`src/rtl/alu_issue_queue.sv`:
```
// alu_issue_queue: a small command FIFO in front of a two-stage pipelined ALU.
// Accepted commands are queued in order and issued one per cycle into the
// registered ALU drive whenever the downstream is not holding. A valid/tag
// pipe runs alongside the ALU so that each result comes out with its tag.
// Commands with an illegal opcode are dropped at the input and reported with
// a one-cycle error pulse.
module alu_issue_queue #(
    parameter int WIDTH = 64,
    parameter int DEPTH = 4,
    parameter int TAGW  = 4
) (
    input  logic             clk,
    input  logic             rst,
    input  logic             in_valid,
    output logic             in_ready,
    input  logic [3:0]       in_opcode,
    input  logic [WIDTH-1:0] in_op1,
    input  logic [WIDTH-1:0] in_op2,
    input  logic [4:0]       in_shift,
    input  logic [TAGW-1:0]  in_tag,
    input  logic             hold,
    output logic [3:0]       alu_opcode,
    output logic [WIDTH-1:0] alu_input1,
    output logic [WIDTH-1:0] alu_input2,
    output logic [4:0]       alu_shiftValue,
    output logic             res_valid,
    output logic [TAGW-1:0]  res_tag,
    output logic             err_illegal,
    output logic [TAGW-1:0]  err_tag,
    output logic [1:0]       in_flight
);

    localparam int PW = (DEPTH > 1) ? $clog2(DEPTH) : 1;
    localparam int CW = PW + 1;

    // FIFO storage; contents are qualified by the count, so no reset needed
    logic [3:0]       r_mem_op  [DEPTH];
    logic [WIDTH-1:0] r_mem_a   [DEPTH];
    logic [WIDTH-1:0] r_mem_b   [DEPTH];
    logic [4:0]       r_mem_sh  [DEPTH];
    logic [TAGW-1:0]  r_mem_tag [DEPTH];

    logic [PW-1:0]    r_wptr;
    logic [PW-1:0]    r_rptr;
    logic [CW-1:0]    r_count;

    logic             r_s0_valid;
    logic [TAGW-1:0]  r_s0_tag;
    logic             r_s1_valid;
    logic [TAGW-1:0]  r_s1_tag;

    logic             w_accept;
    logic             w_legal;
    logic             w_push;
    logic             w_illegal;
    logic             w_issue;

    // Handshake and issue decisions; ready depends only on the registered count
    always_comb begin
        in_ready  = (r_count < CW'(DEPTH));
        w_accept  = in_valid & in_ready;
        w_legal   = (in_opcode <= 4'd6);
        w_push    = w_accept & w_legal;
        w_illegal = w_accept & ~w_legal;
        w_issue   = (r_count != '0) & ~hold;
        in_flight = {1'b0, r_s0_valid} + {1'b0, r_s1_valid};
    end

    // Write legal commands into the slot at the write pointer
    always_ff @(posedge clk) begin
        if (w_push) begin
            r_mem_op[r_wptr]  <= in_opcode;
            r_mem_a[r_wptr]   <= in_op1;
            r_mem_b[r_wptr]   <= in_op2;
            r_mem_sh[r_wptr]  <= in_shift;
            r_mem_tag[r_wptr] <= in_tag;
        end
    end

    // Pointers wrap naturally because DEPTH is a power of two
    always_ff @(posedge clk or posedge rst) begin
        if (rst) begin
            r_wptr  <= '0;
            r_rptr  <= '0;
            r_count <= '0;
        end else begin
            if (w_push)
                r_wptr <= r_wptr + PW'(1);
            if (w_issue)
                r_rptr <= r_rptr + PW'(1);
            case ({w_push, w_issue})
                2'b10:   r_count <= r_count + CW'(1);
                2'b01:   r_count <= r_count - CW'(1);
                default: r_count <= r_count;
            endcase
        end
    end

    // ALU drive registers load the head entry on issue and hold otherwise
    always_ff @(posedge clk or posedge rst) begin
        if (rst) begin
            alu_opcode     <= '0;
            alu_input1     <= '0;
            alu_input2     <= '0;
            alu_shiftValue <= '0;
        end else if (w_issue) begin
            alu_opcode     <= r_mem_op[r_rptr];
            alu_input1     <= r_mem_a[r_rptr];
            alu_input2     <= r_mem_b[r_rptr];
            alu_shiftValue <= r_mem_sh[r_rptr];
        end
    end

    // Valid/tag pipe tracking the ALU input and result registers
    always_ff @(posedge clk or posedge rst) begin
        if (rst) begin
            r_s0_valid <= 1'b0;
            r_s0_tag   <= '0;
            r_s1_valid <= 1'b0;
            r_s1_tag   <= '0;
            res_valid  <= 1'b0;
            res_tag    <= '0;
        end else begin
            r_s0_valid <= w_issue;
            if (w_issue)
                r_s0_tag <= r_mem_tag[r_rptr];
            r_s1_valid <= r_s0_valid;
            r_s1_tag   <= r_s0_tag;
            res_valid  <= r_s1_valid;
            res_tag    <= r_s1_tag;
        end
    end

    // One-cycle error pulse for a dropped illegal opcode
    always_ff @(posedge clk or posedge rst) begin
        if (rst) begin
            err_illegal <= 1'b0;
            err_tag     <= '0;
        end else begin
            err_illegal <= w_illegal;
            err_tag     <= w_illegal ? in_tag : '0;
        end
    end

endmodule
```
`config.mk`:
```
export PLATFORM = ihp-sg13g2
export DESIGN_NAME = alu_issue_queue
export DESIGN_NICKNAME = d
export VERILOG_FILES = /design/src/rtl/alu_issue_queue.sv
export SDC_FILE = /design/constraint.sdc
export NUM_CORES = 1
export LEC_CHECK = 0
export BUFFER_PORTS_ARGS = -buffer_cell sg13g2_buf_4
export CELL_PAD_IN_SITES_DETAIL_PLACEMENT = 0
export CELL_PAD_IN_SITES_GLOBAL_PLACEMENT = 1
export CORE_ASPECT_RATIO = 0.75
export CORE_MARGIN = 20
export CORE_UTILIZATION = 52
export DETAILED_ROUTE_END_ITERATION = 16
export PLACE_DENSITY_LB_ADDON = 0.1
export SKIP_LAST_GASP = 1
export SYNTH_ARGS = -nofsm -noshare
export SYNTH_HDL_FRONTEND = slang
export SYNTH_SLANG_ARGS = --single-unit
```
`constraint.sdc`:
```
create_clock -name clk -period 5.13 [get_ports clk]
set_clock_uncertainty 0.2 [all_clocks]
set_input_delay 0.7695 -clock clk [delete_from_list [all_inputs] [get_ports clk]]
set_output_delay 0.7695 -clock clk [all_outputs]
set_load 0.03 [all_outputs]
```
Yosys cells after proc, flatten, opt, wreduce, memory -nomap -nowiden
Memories as Yosys holds them, arrays and structs flattened. A register that Yosys moved wholly into a read port is not among the register bits. Index checks and enable logic that the tools add are counted.

RAM bits: 564. Input port bits: 145. Memories: 5. Flip-flop bits (word level): 23.

Memory list: r_mem_a (depth 4, bits a word 64, read ports 1, clocked after Yosys merged registers in 1, write ports 1, line 38) `logic [WIDTH-1:0] r_mem_a [DEPTH];`; r_mem_b (depth 4, bits a word 64, read ports 1, clocked after Yosys merged registers in 1, write ports 1, line 39) `logic [WIDTH-1:0] r_mem_b [DEPTH];`; r_mem_sh (depth 4, bits a word 5, read ports 1, clocked after Yosys merged registers in 1, write ports 1, line 40) `logic [4:0] r_mem_sh [DEPTH];`; r_mem_op (depth 4, bits a word 4, read ports 1, clocked after Yosys merged registers in 1, write ports 1, line 37) `logic [3:0] r_mem_op [DEPTH];`; r_mem_tag (depth 4, bits a word 4, read ports 1, clocked after Yosys merged registers in 1, write ports 1, line 41) `logic [TAGW-1:0] r_mem_tag [DEPTH];`.

Mux-type cells: 4. Equality and inequality tests: 2. $lt $le $gt $ge: 2. Add/subtract/negate cells: 5. Bitwise logic cells: 6. Reductions and logical operators: 2.

Operator list (count): 3-bit one-hot mux with 2 select lines (1); 2-bit by 1-bit adder with 2-bit output, second input constant (2); 1-bit bitwise AND (4); 4-bit by 3-bit <= comparator with 1-bit output, second input constant (1); 4-bit 2-to-1 mux (1); 3-bit by 1-bit adder with 3-bit output, second input constant (1); 3-bit less-than comparator, second input constant (1); 3-bit nonzero test (1); 3-bit by 1-bit subtractor with 3-bit output, second input constant (1); 1-bit by 1-bit adder with 2-bit output (1); 2-bit by 1-bit == test with 1-bit output, second input constant (1); 2-bit == test, second input constant (1); 1-bit 2-to-1 mux (2); 1-bit NOT (2); 2-bit nonzero test (1).

Depth between registers and ports, before layout
Gate-level depths: netlist (run 1).

Depth in word-level cells: 5. Mapped depth: 9. Gate-level depth less buffers: 4.

Least setup slack after synthesis (run 1)
Ideal clock, no wire load.

Path kind: input-to-reg. From: input port in_opcode[0]. To: memory r_mem_tag[1][0]. Data required time: 4808 ps. Stages: 9. Setup slack: 3148 ps. Data arrival time: 1661 ps. Cell sequence: buf_8 -> nand3_1 -> and3_1 -> buf_4 -> and3_2 -> buf_8 -> buf_8 -> buf_8 -> mux2_1.

Word-level cells in the longest chain between the ends: 4.

Ends and longest elaborated chain: from (decl) (line 16) `input logic [3:0] in_opcode,`; 4-bit by 3-bit <= comparator with 1-bit output (line 62) `w_legal = (in_opcode <= 4'd6);`; 1-bit bitwise AND (line 63) `w_push = w_accept & w_legal;`; 1-bit 2-to-1 mux (line 71) `if (w_push) begin`; 1-bit 2-to-1 mux (implied by the code) (line 76) `r_mem_tag[r_wptr] <= in_tag;`; to (decl) (line 41).

No other way between the ends.

Final worst setup path (run 1)
From: input port in_valid. To: memory r_mem_a[2][62].

Word-level cells in the longest chain between the ends: 4.

Ends and longest elaborated chain: from (decl) (line 14) `input logic in_valid,`; 1-bit bitwise AND (line 61) `w_accept = in_valid & in_ready;`; 1-bit bitwise AND (line 63); 1-bit 2-to-1 mux (line 71); 1-bit 2-to-1 mux (implied by the code) (line 73) `r_mem_a[r_wptr] <= in_op1;`; to (decl) (line 38).

No other way between the ends.

==> impl_results.md, run 1 <==
- Logic gate share of total power: 0.253
- RSZ-0062 raised after global routing: false
- Crit path kind: input port to flip-flop
- Final net count: 2912
- Fin. max-slew vios: 0
- Fin Setup TNS: 0 ns
- CTS sink count: around 730
- Final hold vios: 0
- Setup-failing EPs final: 0
- Yosys cell types: 28
- Largest net degree at the start of global routing: 17
- Crit path launch: in_valid
- Most frequent CP cell: buf_1
- Tap cells: 0
- CTS clk-pin slew, worst paths: 0.02 ns
- Max Clk Rate: 0.370 GHz
- Pwr dens: 337 nW/µm²
- FF-to-FF path depth: 7
- Sw frac: 0.210
- Setup crit end kind: flip-flop
- GR Util All Layers: 0.0911
- Worst hold path class: flip-flop to flip-flop
- Die outline width: 420 µm
- Clock Latency Late Sink: 0.34 ns
- Mapped Area: 56300 µm²
- Seq pwr share: 0.539
- Initial Utilization: 0.530
- Avg Vias per Cell: 5.91
- Arrival time at the worst endpoint: 2.72 ns
- Ports: 295
- CTS tree: done
- Post-route DRC: 0
- DR vias: approximately 16000
- Final ANT Viol Nets: 0
- Root buffer cell: buf_16
- TritonRoute pass-1 iters: 4
- Gpl congestion: 0.498
- Pint: 18.4 mW
- Drt total wl: 97.0 mm
- Worst Path Required: about 5.2 ns
- Max-Cap Viols: 0
- Row count: 74
- Vias in the first global route: ~19000
- Multi-input gate area: 18500 µm²
- Worst-path cell with the longest stage delay: nor3_2
- Post-DP HPWL: between 70 and 80 mm
- Leakage: 2910 nW
- Slowest stage delay, CP: 0.41 ns
- Share of the synthesized area in the top cell type: 0.634
- Iter 0 DRT Violations: between 400 and 500
- Clk pwr share: 0.209
- Max-fanout violation count: 1
- Setup slack after layout: 2.43 ns
- Flop2flop setup slack: 2.76 ns
- Max VDD drop: 3570 µV
- Yosys reg bits: 728
- Routed WL per cell: 35.0 µm
- Crit-path cells: buf_4 -> nor2b_2 -> nand3_1 -> nor3_2 -> buf_1 -> buf_1 -> buf_1 -> mux2_1
- First-pass GRT wire length: 147 mm
- Postcts setup bufs: 0
- Worst-margin pin slew: 0.583 ns
- Core ar.: 106000 µm²
- Avg Inst Size Synth: 32.2 µm²
- Peak fanout along the critical path: 8
- Reg2Reg Launch Point: r_count[2]
- Maximum clock path buffer count: 3
- Synth area leader: dfrbpq_1
- Remaining global-route overflow: 0
- Area grow syn2layout: 22.8%
- Area contributors post-synth: dfrbpq_1, mux2_1, mux4_1
- Die Ht: 325 µm
- IO buf count: between 200 and 300
- Final-layout fill cell count: 4483
- Htree depth: 4
- Inserted Diodes: 0
- Crit path capture: r_mem_a[2][62]
- End of the worst register-to-register path: r_mem_a[2][62]
- Slew headroom: 0.767
- Failing checks: fanout limit
- Synth Flop Type: dfrbpq_1
- Final min period: around 2.7 ns
- Sequential Area: 35700 µm²
- DP Worst Slack: 2.06 ns
- Die ar.: 136000 µm²
- Psw: between 4 and 5 mW
- Post-synthesis cell count: 1745
- Final Util: 0.651
- Initial antenna violation count: 0
- Startpoint type of the worst setup path: input port
- Sequential share of the synthesized area: 0.634
- Proportion of layout cells with a drive suffix above 1: 0.151
- Final Cycle Share: 0.527
- Status: finished, violations left
- TritonCTS Buffers: 108
- Yosys warnings: 1
[metrics by stage]
stage,cells,area (µm²),hold WS [ns],power (mW)
6_report,2770,69100,0.00541,23.3
5_1_grt,2770,69100,0.0143,24.1
4_1_cts,2770,69100,0.00536,23.4
3_5_place_dp,2653,63900,-0.0158,18.5
3_3_place_gp,2653,63900,-0.0139,18.4
2_1_floorplan,2308,60300,-0.0164,16.7
[synthesized netlist by cell type, types with 2 or more instances]
cell / count
xnor2_1: 3
buf_4: 23
buf_1: 24
and3_2: 2
nand3_1: 2
mux2_1: 701
mux4_1: 141
inv_1: 5
buf_8: 50
nor2b_1: 5
nand2b_1: 2
or2_1: 2
and2_1: 5
nor3_2: 2
a21oi_1: 5
nor2_1: 4
buf_16: 2
xor2_1: 2
dfrbpq_1: 728
nand2_1: 3
buf_2: 27
[cell usage in the layout (no fill, tap or decap), types with 2 or more instances in the layout]
cell	n
dfrbpq_1	728
mux2_1	701
tiehi	564
buf_4	294
buf_1	172
mux4_1	141
buf_16	113
inv_1	5
a21oi_1	5
nor2b_1	5
and2_1	5
buf_2	5
nor2_1	4
dlygate4sd3_1	4
xnor2_1	3
nand2_1	3
nand3_1	2
nand2b_1	2
xor2_1	2
or2_1	2
and3_2	2
nor3_2	2
[power groups by stage]
stage	clock network (mW)	logic [mW]	registers [mW]
after floorplan	0	4.02	12.7
after global placement	0	5.86	12.5
after detailed placement	0	5.92	12.6
after CTS	4.89	5.98	12.6
after global routing	5.08	6.31	12.8
final	4.85	5.88	12.5
[area by class of cell]
type | instances | share of cell area
Clock buffer | 113 | 0.0742
Timing Repair Buffer | 475 | 0.0815
Multi-Input combinational cell | 885 | 0.268
Inverter | 5 | 0.000394
Tie cell | 564 | 0.0593
Sequential cell | 728 | 0.516
[timing repair]
| item | 4_1_cts | 5_1_grt |
|---|---|---|
| hold endpoints to repair | 4 | 0 |
| hold buffers | 4 | 0 |
| endpoints found under the setup margin | 0 | 0 |
| gates resized for setup | 0 | 0 |
[cells by family (layout without fill, tap and decap cells)]
| kind of cell | after synthesis | after routing | synth area share |
|---|---|---|---|
| compound gates | 6 | 6 | 0.000968 |
| xor+xnor | 5 | 5 | 0.00129 |
| buf+inv | 131 | 593 | 0.0364 |
| flops | 728 | 728 | 0.634 |
| mux | 842 | 842 | 0.322 |
| other cells | 1 | 564 | 0.000129 |
| simple gates | 32 | 32 | 0.00558 |
[worst min path at each step]
stage	startpoint	endpoint	slack, ns	depth (start not counted)
floorplan	r_s1_tag[0]	res_tag[0]	-0.02	0
global placement	r_s1_tag[2]	res_tag[2]	-0.01	0
detailed placement	r_s1_tag[3]	res_tag[3]	-0.02	0
CTS	r_s0_tag[2]	r_s1_tag[2]	0.005	0
global route	r_s0_tag[2]	r_s1_tag[2]	0.01	0
finish	r_s0_tag[2]	r_s1_tag[2]	0.005	0
[worst max-delay path, delay by kind of cell]
kind	cells	cell delay, ns
AND/OR/NAND/NOR	3	0.77
buffers and inverters	4	0.96
multiplexers	1	0.21
[metal layers]
layer | wire length [µm] | global-route usage
Metal2 | 54900 | 0.226
Metal3 | 41700 | 0.146
Metal4 | 429 | 0
Metal5 | 0 | 0
[flip-flops by register name, summed over array words and instances, names as in the netlist, 2 cells and up]
register        flops
r_mem_a           256
r_s0_tag            4
err_tag             4
r_mem_tag          16
r_mem_op           16
res_tag             4
alu_input2         64
r_mem_sh           20
r_count             3
r_wptr              2
r_rptr              2
r_mem_b           256
alu_opcode          4
r_s1_tag            4
alu_shiftValue      5
alu_input1         64
Power figures use the tool's default switching activity.
==> run 2, diff against run 1 <==
clock period = 2.8 ns   (was 5.13 ns; I/O delays follow)
==> run 2 against run 1 <==
Net effect:
- the run ends with hold timing, fanout limit unresolved
- total power increased by 84%
- largest cell class unchanged
- core utilization increased by 0.52 points
- count of clock-buffer cells in the layout unchanged
- critical path depth decreased by 2
- global-route usage increased by 0.098 points
==> impl_results.md, run 2 (same netlist as run 1, synthesis figures left out) <==
- Status: finished, violations left
- Failing checks: hold timing, fanout limit
- Setup-failing EPs final: 0 (unchanged)
- Vias in the first global route: 19083 (+1.2%)
- Iter 0 DRT Violations: 459 (-8.0%)
- Crit path kind: flip-flop to flip-flop
- Reg2Reg Launch Point: r_count[1]
- Post-DP HPWL: 75.5 mm (+1.6%)
- DR WL Metal4: 566 µm (+32%)
- Avg Vias per Cell: 5.83 (-1.4%)
- Multi-input gate area: 18500 µm² (unchanged)
- Postcts setup bufs: 0 (unchanged)
- Htree depth: 4 (unchanged)
- CTS tree: done
- Sequential Area: 35700 µm² (unchanged)
- Slew headroom: 0.706 (-0.0615)
- Inserted Diodes: 0 (unchanged)
- DR vias: 16370 (+0.012%)
- Final-layout fill cell count: 4476 (-0.16%)
- Setup crit end kind: flip-flop
- Die ar.: 136000 µm² (unchanged)
- IO buf count: 294 (unchanged)
- Die outline width: 420 µm (unchanged)
- Die Ht: 325 µm (unchanged)
- Post-route cell area: 69600 µm² (+0.80%)
- Worst-margin pin slew: 0.738 ns (+0.154 ns)
- Commonest non-fill, non-tap cell in the layout: dfrbpq_1
- Final Util: 0.656 (+0.00520)
- First-pass GRT wire length: 148 mm (+0.79%)
- Max-Cap Viols: 0 (unchanged)
- CTS Hold Bufs: 6 (+2)
- Largest net degree at the start of global routing: 17 (unchanged)
- Largest regs: r_mem_a: 256 flops, r_mem_b: 256 flops
- Worst Path Required: 2.82 ns (-2.33 ns)
- GR Util All Layers: 0.0921 (+0.000979)
- Gpl congestion: 0.494 (-0.78%)
- Routed WL per cell: 35.0 µm (-0.20%)
- Proportion of layout cells with a drive suffix above 1: 0.168 (+0.0178)
- Row count: 74 (unchanged)
- Metal3 WL: 41.8 mm (+0.24%)
- DRT Metal2 WL: 55.8 mm (+1.7%)
- Min-delay src: r_s1_tag[0]
- Startpoint type of the worst setup path: flip-flop
- DP Cell Count: 2690 (+1.4%)
- Arrival time at the worst endpoint: 2.07 ns (-0.65 ns)
- Leakage: 2880 nW (-0.92%)
- Fin. max-slew vios: 0 (unchanged)
- Core ar.: 106000 µm² (unchanged)
- Maximum clock path buffer count: 3 (unchanged)
- Crit path launch: r_count[1]
- Max-fanout violation count: 1 (unchanged)
- RSZ-0062 raised after global routing: false
- Max VDD drop: 6780 µV (+90%)
- Cell Count, Final, Fillers Out: 2809 (+1.4%)
- Final Cycle Share: 0.735
- Post-route DRC: 0 (unchanged)
- Remaining global-route overflow: 0 (unchanged)
- Final ANT Viol Nets: 0 (unchanged)
- Area grow syn2layout: 23.8%
- Drt total wl: 98.2 mm (+1.2%)
- Initial Utilization: 0.530 (unchanged)
- CTS sink count: 728 (unchanged)
- Initial antenna violation count: 0 (unchanged)
- Pwr dens: 613 nW/µm² (+82%)
- Peak fanout along the critical path: 8 (unchanged)
- Most frequent cells in the layout: dfrbpq_1, mux2_1, tiehi, buf_4, buf_1
- Max Clk Rate: 0.486 GHz
- CTS clk-pin slew, worst paths: 0.02 ns (about the same)
- Ports: 295 (unchanged)
- Hold slack: -0.00318 ns (-0.00859 ns)
- Clock Latency Late Sink: 0.33 ns (about the same)
- Root buffer cell: buf_16
- Post-DP Area: 64400 µm² (+0.81%)
- Final hold vios: 1 (+1)
- TritonCTS Buffers: 108 (unchanged)
- Fin Setup TNS: 0 ns (unchanged)
- Final net count: 2951 (+1.3%)
- Worst hold path class: flip-flop to flip-flop
- Tap cells: 0 (unchanged)
- Final min period: 2.06 ns
- TritonRoute pass-1 iters: 4 (unchanged)
- Cts repair resizes: 0 (unchanged)
run 2: cell count changes in the layout (fill, tap and decap cells not counted), sizes merged:
| cell | previous run | this run |
|---|---|---|
| dlygate4sd3 | 4 | 6 |
| buf | 584 | 621 |
run 2: stage by stage:
stage	power, mW	worst slack [ns]
after floorplan	30.6	0.551
after detailed placement	34.1	0.482
final	42.7	0.742
after global placement	33.8	0.456
after CTS	43.0	0.667
after global routing	44.4	0.544
run 2: final cells by class:
cell class | count | share of cell area
Clock buffer | 113 | 0.0736
Sequential cell | 728 | 0.512
Inverter | 5 | 0.000417
Tie cell | 564 | 0.0588
Timing Repair Buffer | 514 | 0.0887
Multi-Input combinational cell | 885 | 0.266
run 2: final timing paths:
path	depth (start not counted)	to	slack [ns]
max	6	alu_input1[30]	0.74
min in group asynchronous	2	r_count[0]	0.24
max reg2reg	6	alu_input1[30]	0.74
min	0	res_tag[0]	-0.003
max in group asynchronous	5	alu_input2[60]	1.54
min reg2reg	0	res_tag[0]	-0.003
run 2: report_power, final:
group / internal, mW / total (mW) / switching [mW]
Combinational: 6.73 / 10.9 / 4.20
Clock: 5.85 / 8.86 / 3.00
Sequential: 21.1 / 22.9 / 1.78
run 2: worst max-delay path, stage by stage, from the launching register on:
cell and delay [ns]:
dfrbpq_1 0.23, nor2_1 0.07, a21oi_1 0.57, buf_8 0.25
buf_2 0.15, buf_1 0.24, mux2_1 0.21
run 2: layer usage:
layer   vias up  track usage  share of wire
Metal3       50        0.146           0.43
Metal4        0     0.000792         0.0058
Metal1     8761            -              -
Metal5        -            0              0
Metal2     7559        0.230           0.57
==> run 3, diff against run 2 <==
ABC_AREA = 1   (was unset)
CORE_UTILIZATION = 49   (was 52)
clock period = 2.1 ns   (was 2.8 ns; I/O delays follow)
==> run 3 against run 2 <==
Net effect:
- the flow finishes with violations (fanout limit)
- critical path depth grew 5
- sequential cell count is the same
- first-iteration DRC count grew 85%
- clock power grew 34%
- sequential share of layout area shrank 4.0 points
- total power grew 33%
- die area grew 13%
- sequential power grew 33%
- cell area grew 8.4%
==> impl_results.md, run 3 <==
- Post-DP HPWL: 86.9 mm (+15%)
- Hold slack: 0.00670 ns (+0.00988 ns)
- DP Worst Slack: 0.0903 ns (-0.392 ns)
- CTS clk-pin slew, worst paths: 0.02 ns (about the same)
- Setup slack after layout: 0.139 ns (-0.602 ns)
- Drt total wl: 113 mm (+15%)
- DR WL Metal4: 931 µm (+64%)
- Iter 0 DRT Violations: 850 (+85%)
- Final min period: 1.96 ns
- Fin Setup TNS: 0 ns (unchanged)
- Post-synthesis cell count: 3278 (+88%)
- Worst hold path class: flip-flop to flip-flop
- Max-fanout violation count: 1 (unchanged)
- Leakage: 3390 nW (+18%)
- Yosys cell types: 22 (-21%)
- TritonCTS Buffers: 108 (unchanged)
- Min-delay src: r_s0_tag[3]
- Yosys warnings: 1 (unchanged)
- Synth Flop Type: dfrbpq_1
- Initial antenna violation count: 0 (unchanged)
- Initial Utilization: 0.500 (-0.0301)
- Ports: 295 (unchanged)
- Postcts setup bufs: 0 (unchanged)
- Vias in the first global route: 25780 (+35%)
- Fin. max-slew vios: 0 (unchanged)
- Most frequent cells in the layout: o21ai_1, dfrbpq_1, tiehi, nand2_1, buf_4
- CTS sink count: 728 (unchanged)
- Tap cells: 0 (unchanged)
- Max Clk Rate: between 0.5 and 0.6 GHz
- Max-Cap Viols: 0 (unchanged)
- End of the worst register-to-register path: r_mem_a[0][23]
- Final net count: 4726 (+60%)
- Worst Path Required: 2.11 ns (-0.71 ns)
- Slew headroom: 0.889 (+0.183)
- Pwr dens: 752 nW/µm² (+23%)
- RSZ-0062 raised after global routing: false
- Avg Inst Size Synth: 18.5 µm² (-43%)
- Root buffer cell: buf_16
- Slowest stage delay, CP: 0.37 ns (-0.20 ns)
- Worst Hold End: r_s1_tag[3]
- Status: finished, violations left
- Gpl congestion: 0.492 (-0.59%)
- Flop2flop setup slack: 0.25 ns (-0.49 ns)
- DR vias: 24489 (+50%)
- Final Cycle Share: 0.934
- Die ar.: 154000 µm² (+13%)
- CTS tree: done
- Reg2Reg Launch Point: r_count[2]
- Max VDD drop: 23200 µV (+240%)
- Area contributors post-synth: dfrbpq_1, o21ai_1, nand2_1
- Inserted Diodes: 0 (unchanged)
- Most common cell in the netlist: o21ai_1
- Startpoint type of the worst setup path: input port
- TritonRoute pass-1 iters: 4 (unchanged)
- Mapped Area: 60600 µm² (+7.7%)
- Avg Vias per Cell: 5.34 (-8.3%)
- Worst Path Buf+Inv: 7 (+4)
- Synth area leader: dfrbpq_1
- Final hold vios: 0 (-1)
- Critical Path Stages: 11 (+5)
- Core ar.: 121000 µm² (+14%)
- Routed WL per cell: 24.6 µm (-30%)
- Hold-critical path depth: 0 (unchanged)
- Largest net degree at the start of global routing: 17 (unchanged)
- Critical path's top delay family: buffers and inverters
- GR Util All Layers: 0.0941 (+0.00207)
- Metal3 WL: 52.2 mm (+25%)
- Sequential share of the synthesized area: 0.589 (-0.0453)
- Commonest non-fill, non-tap cell in the layout: o21ai_1
- FF-to-FF path depth: 9 (+3)
- DRT Metal2 WL: 59.7 mm (+7.0%)
- Proportion of layout cells with a drive suffix above 1: 0.138 (-0.0307)
- Yosys reg bits: 728 (unchanged)
- Share of the synthesized area in the top cell type: 0.589 (-0.0453)
- Crit path kind: input port to flip-flop
- Htree depth: 4 (unchanged)
- Worst-path cell with the longest stage delay: dlygate4sd3_1
- Clock Latency Late Sink: 0.35 ns (+0.02 ns)
- Row count: 79 (+6.8%)
- Failing checks: fanout limit
- Peak fanout along the critical path: 8 (unchanged)
- Setup crit end kind: flip-flop
- Post-route DRC: 0 (unchanged)
- Die Ht: 345 µm (+6.1%)
- Maximum clock path buffer count: 3 (unchanged)
- Final ANT Viol Nets: 0 (unchanged)
- Worst-margin pin slew: 0.279 ns (-0.458 ns)
- First-pass GRT wire length: 172 mm (+17%)
- Die outline width: 446 µm (+6.3%)
- Remaining global-route overflow: 0 (unchanged)
- IO buf count: 294 (unchanged)
- Area grow syn2layout: 24.5%
- Setup-failing EPs final: 0 (unchanged)
- Most frequent cells after synthesis: o21ai_1, dfrbpq_1, nand2_1
- Arrival time at the worst endpoint: 1.97 ns (-0.10 ns)
- Largest regs: r_mem_a: 256 flops, r_mem_b: 256 flops
- Crit-path cells: dlygate4sd3_1 -> buf_4 -> nand3_1 -> nand3_1 -> buf_1 -> inv_2 -> nand2_1 -> buf_8 -> buf_8 -> buf_2 -> o21ai_1
==> run 3: cell types whose count changed in the layout (fill, tap and decap cells not counted), moves of 140 or more <==
cell and change:
inv_1 +287, a21oi_1 +140, nand2_1 +472, o21ai_1 +981, buf_1 +177, nor2_1 +145, mux2_1 -560, mux4_1 -141
==> run 3: cell families (layout without fill, tap and decap cells) <==
kind of cell	Yosys count	after routing	share of synthesized area
simple gates	737	737	0.0948
buf+inv	537	1280	0.104
xor+xnor	6	6	0.00144
mux	141	141	0.0422
compound gates	1128	1128	0.169
flops	728	728	0.589
other cells	1	564	0.000120
==> run 3: worst max-delay path by stage <==
stage / end / start / slack [ns]
after detailed placement: r_mem_b[0][43] / in_valid / 0.09
after global placement: r_mem_b[0][50] / in_valid / 0.11
after global routing: r_mem_a[0][23] / in_opcode[2] / 0.05
after floorplan: alu_input1[0] / rst / 0.66
after CTS: r_mem_a[0][23] / in_opcode[0] / 0.15
final: r_mem_a[0][23] / in_opcode[2] / 0.14
==> run 3: per-stage QoR <==
stage                     instances  total power [mW]  instance area [µm²]   util
after floorplan                3841              40.0                64700      -
after CTS                      4584              57.1                75400  0.623
after detailed placement       4340              45.0                68200  0.563
final                          4584              56.7                75400  0.623
after global placement         4340              44.6                68200  0.563
after global routing           4584              59.6                75400  0.623
==> run 3: cell type report <==
cell class | instances | area (µm²)
Fill cell | 6124 | 45700
Multi-Input combinational cell | 2012 | 18600
Clock buffer | 113 | 5130
Timing Repair Buffer | 874 | 10300
Sequential cell | 728 | 35700
Inverter | 293 | 1600
Tie cell | 564 | 4090
==> run 3: where the power goes <==
| group | switching (mW) | internal [mW] | total (mW) |
|---|---|---|---|
| registers | 2.37 | 28.0 | 30.4 |
| logic | 8.22 | 6.29 | 14.5 |
| clock network | 4.05 | 7.81 | 11.9 |
==> run 3: layer usage <==
layer | part of all wire | vias to the layer above | global-route usage
Metal3 | 0.46 | 141 | 0.162
Metal2 | 0.53 | 10862 | 0.219
Metal4 | 0.0082 | 2 | 0.000900
Metal5 | 0.0000089 | - | 0
Metal1 | - | 13484 | -
==> run 3: timing repair <==
action,4_1_cts,5_1_grt
gates resized for setup,0,0
hold endpoints to repair,472,0
hold buffers,131,0
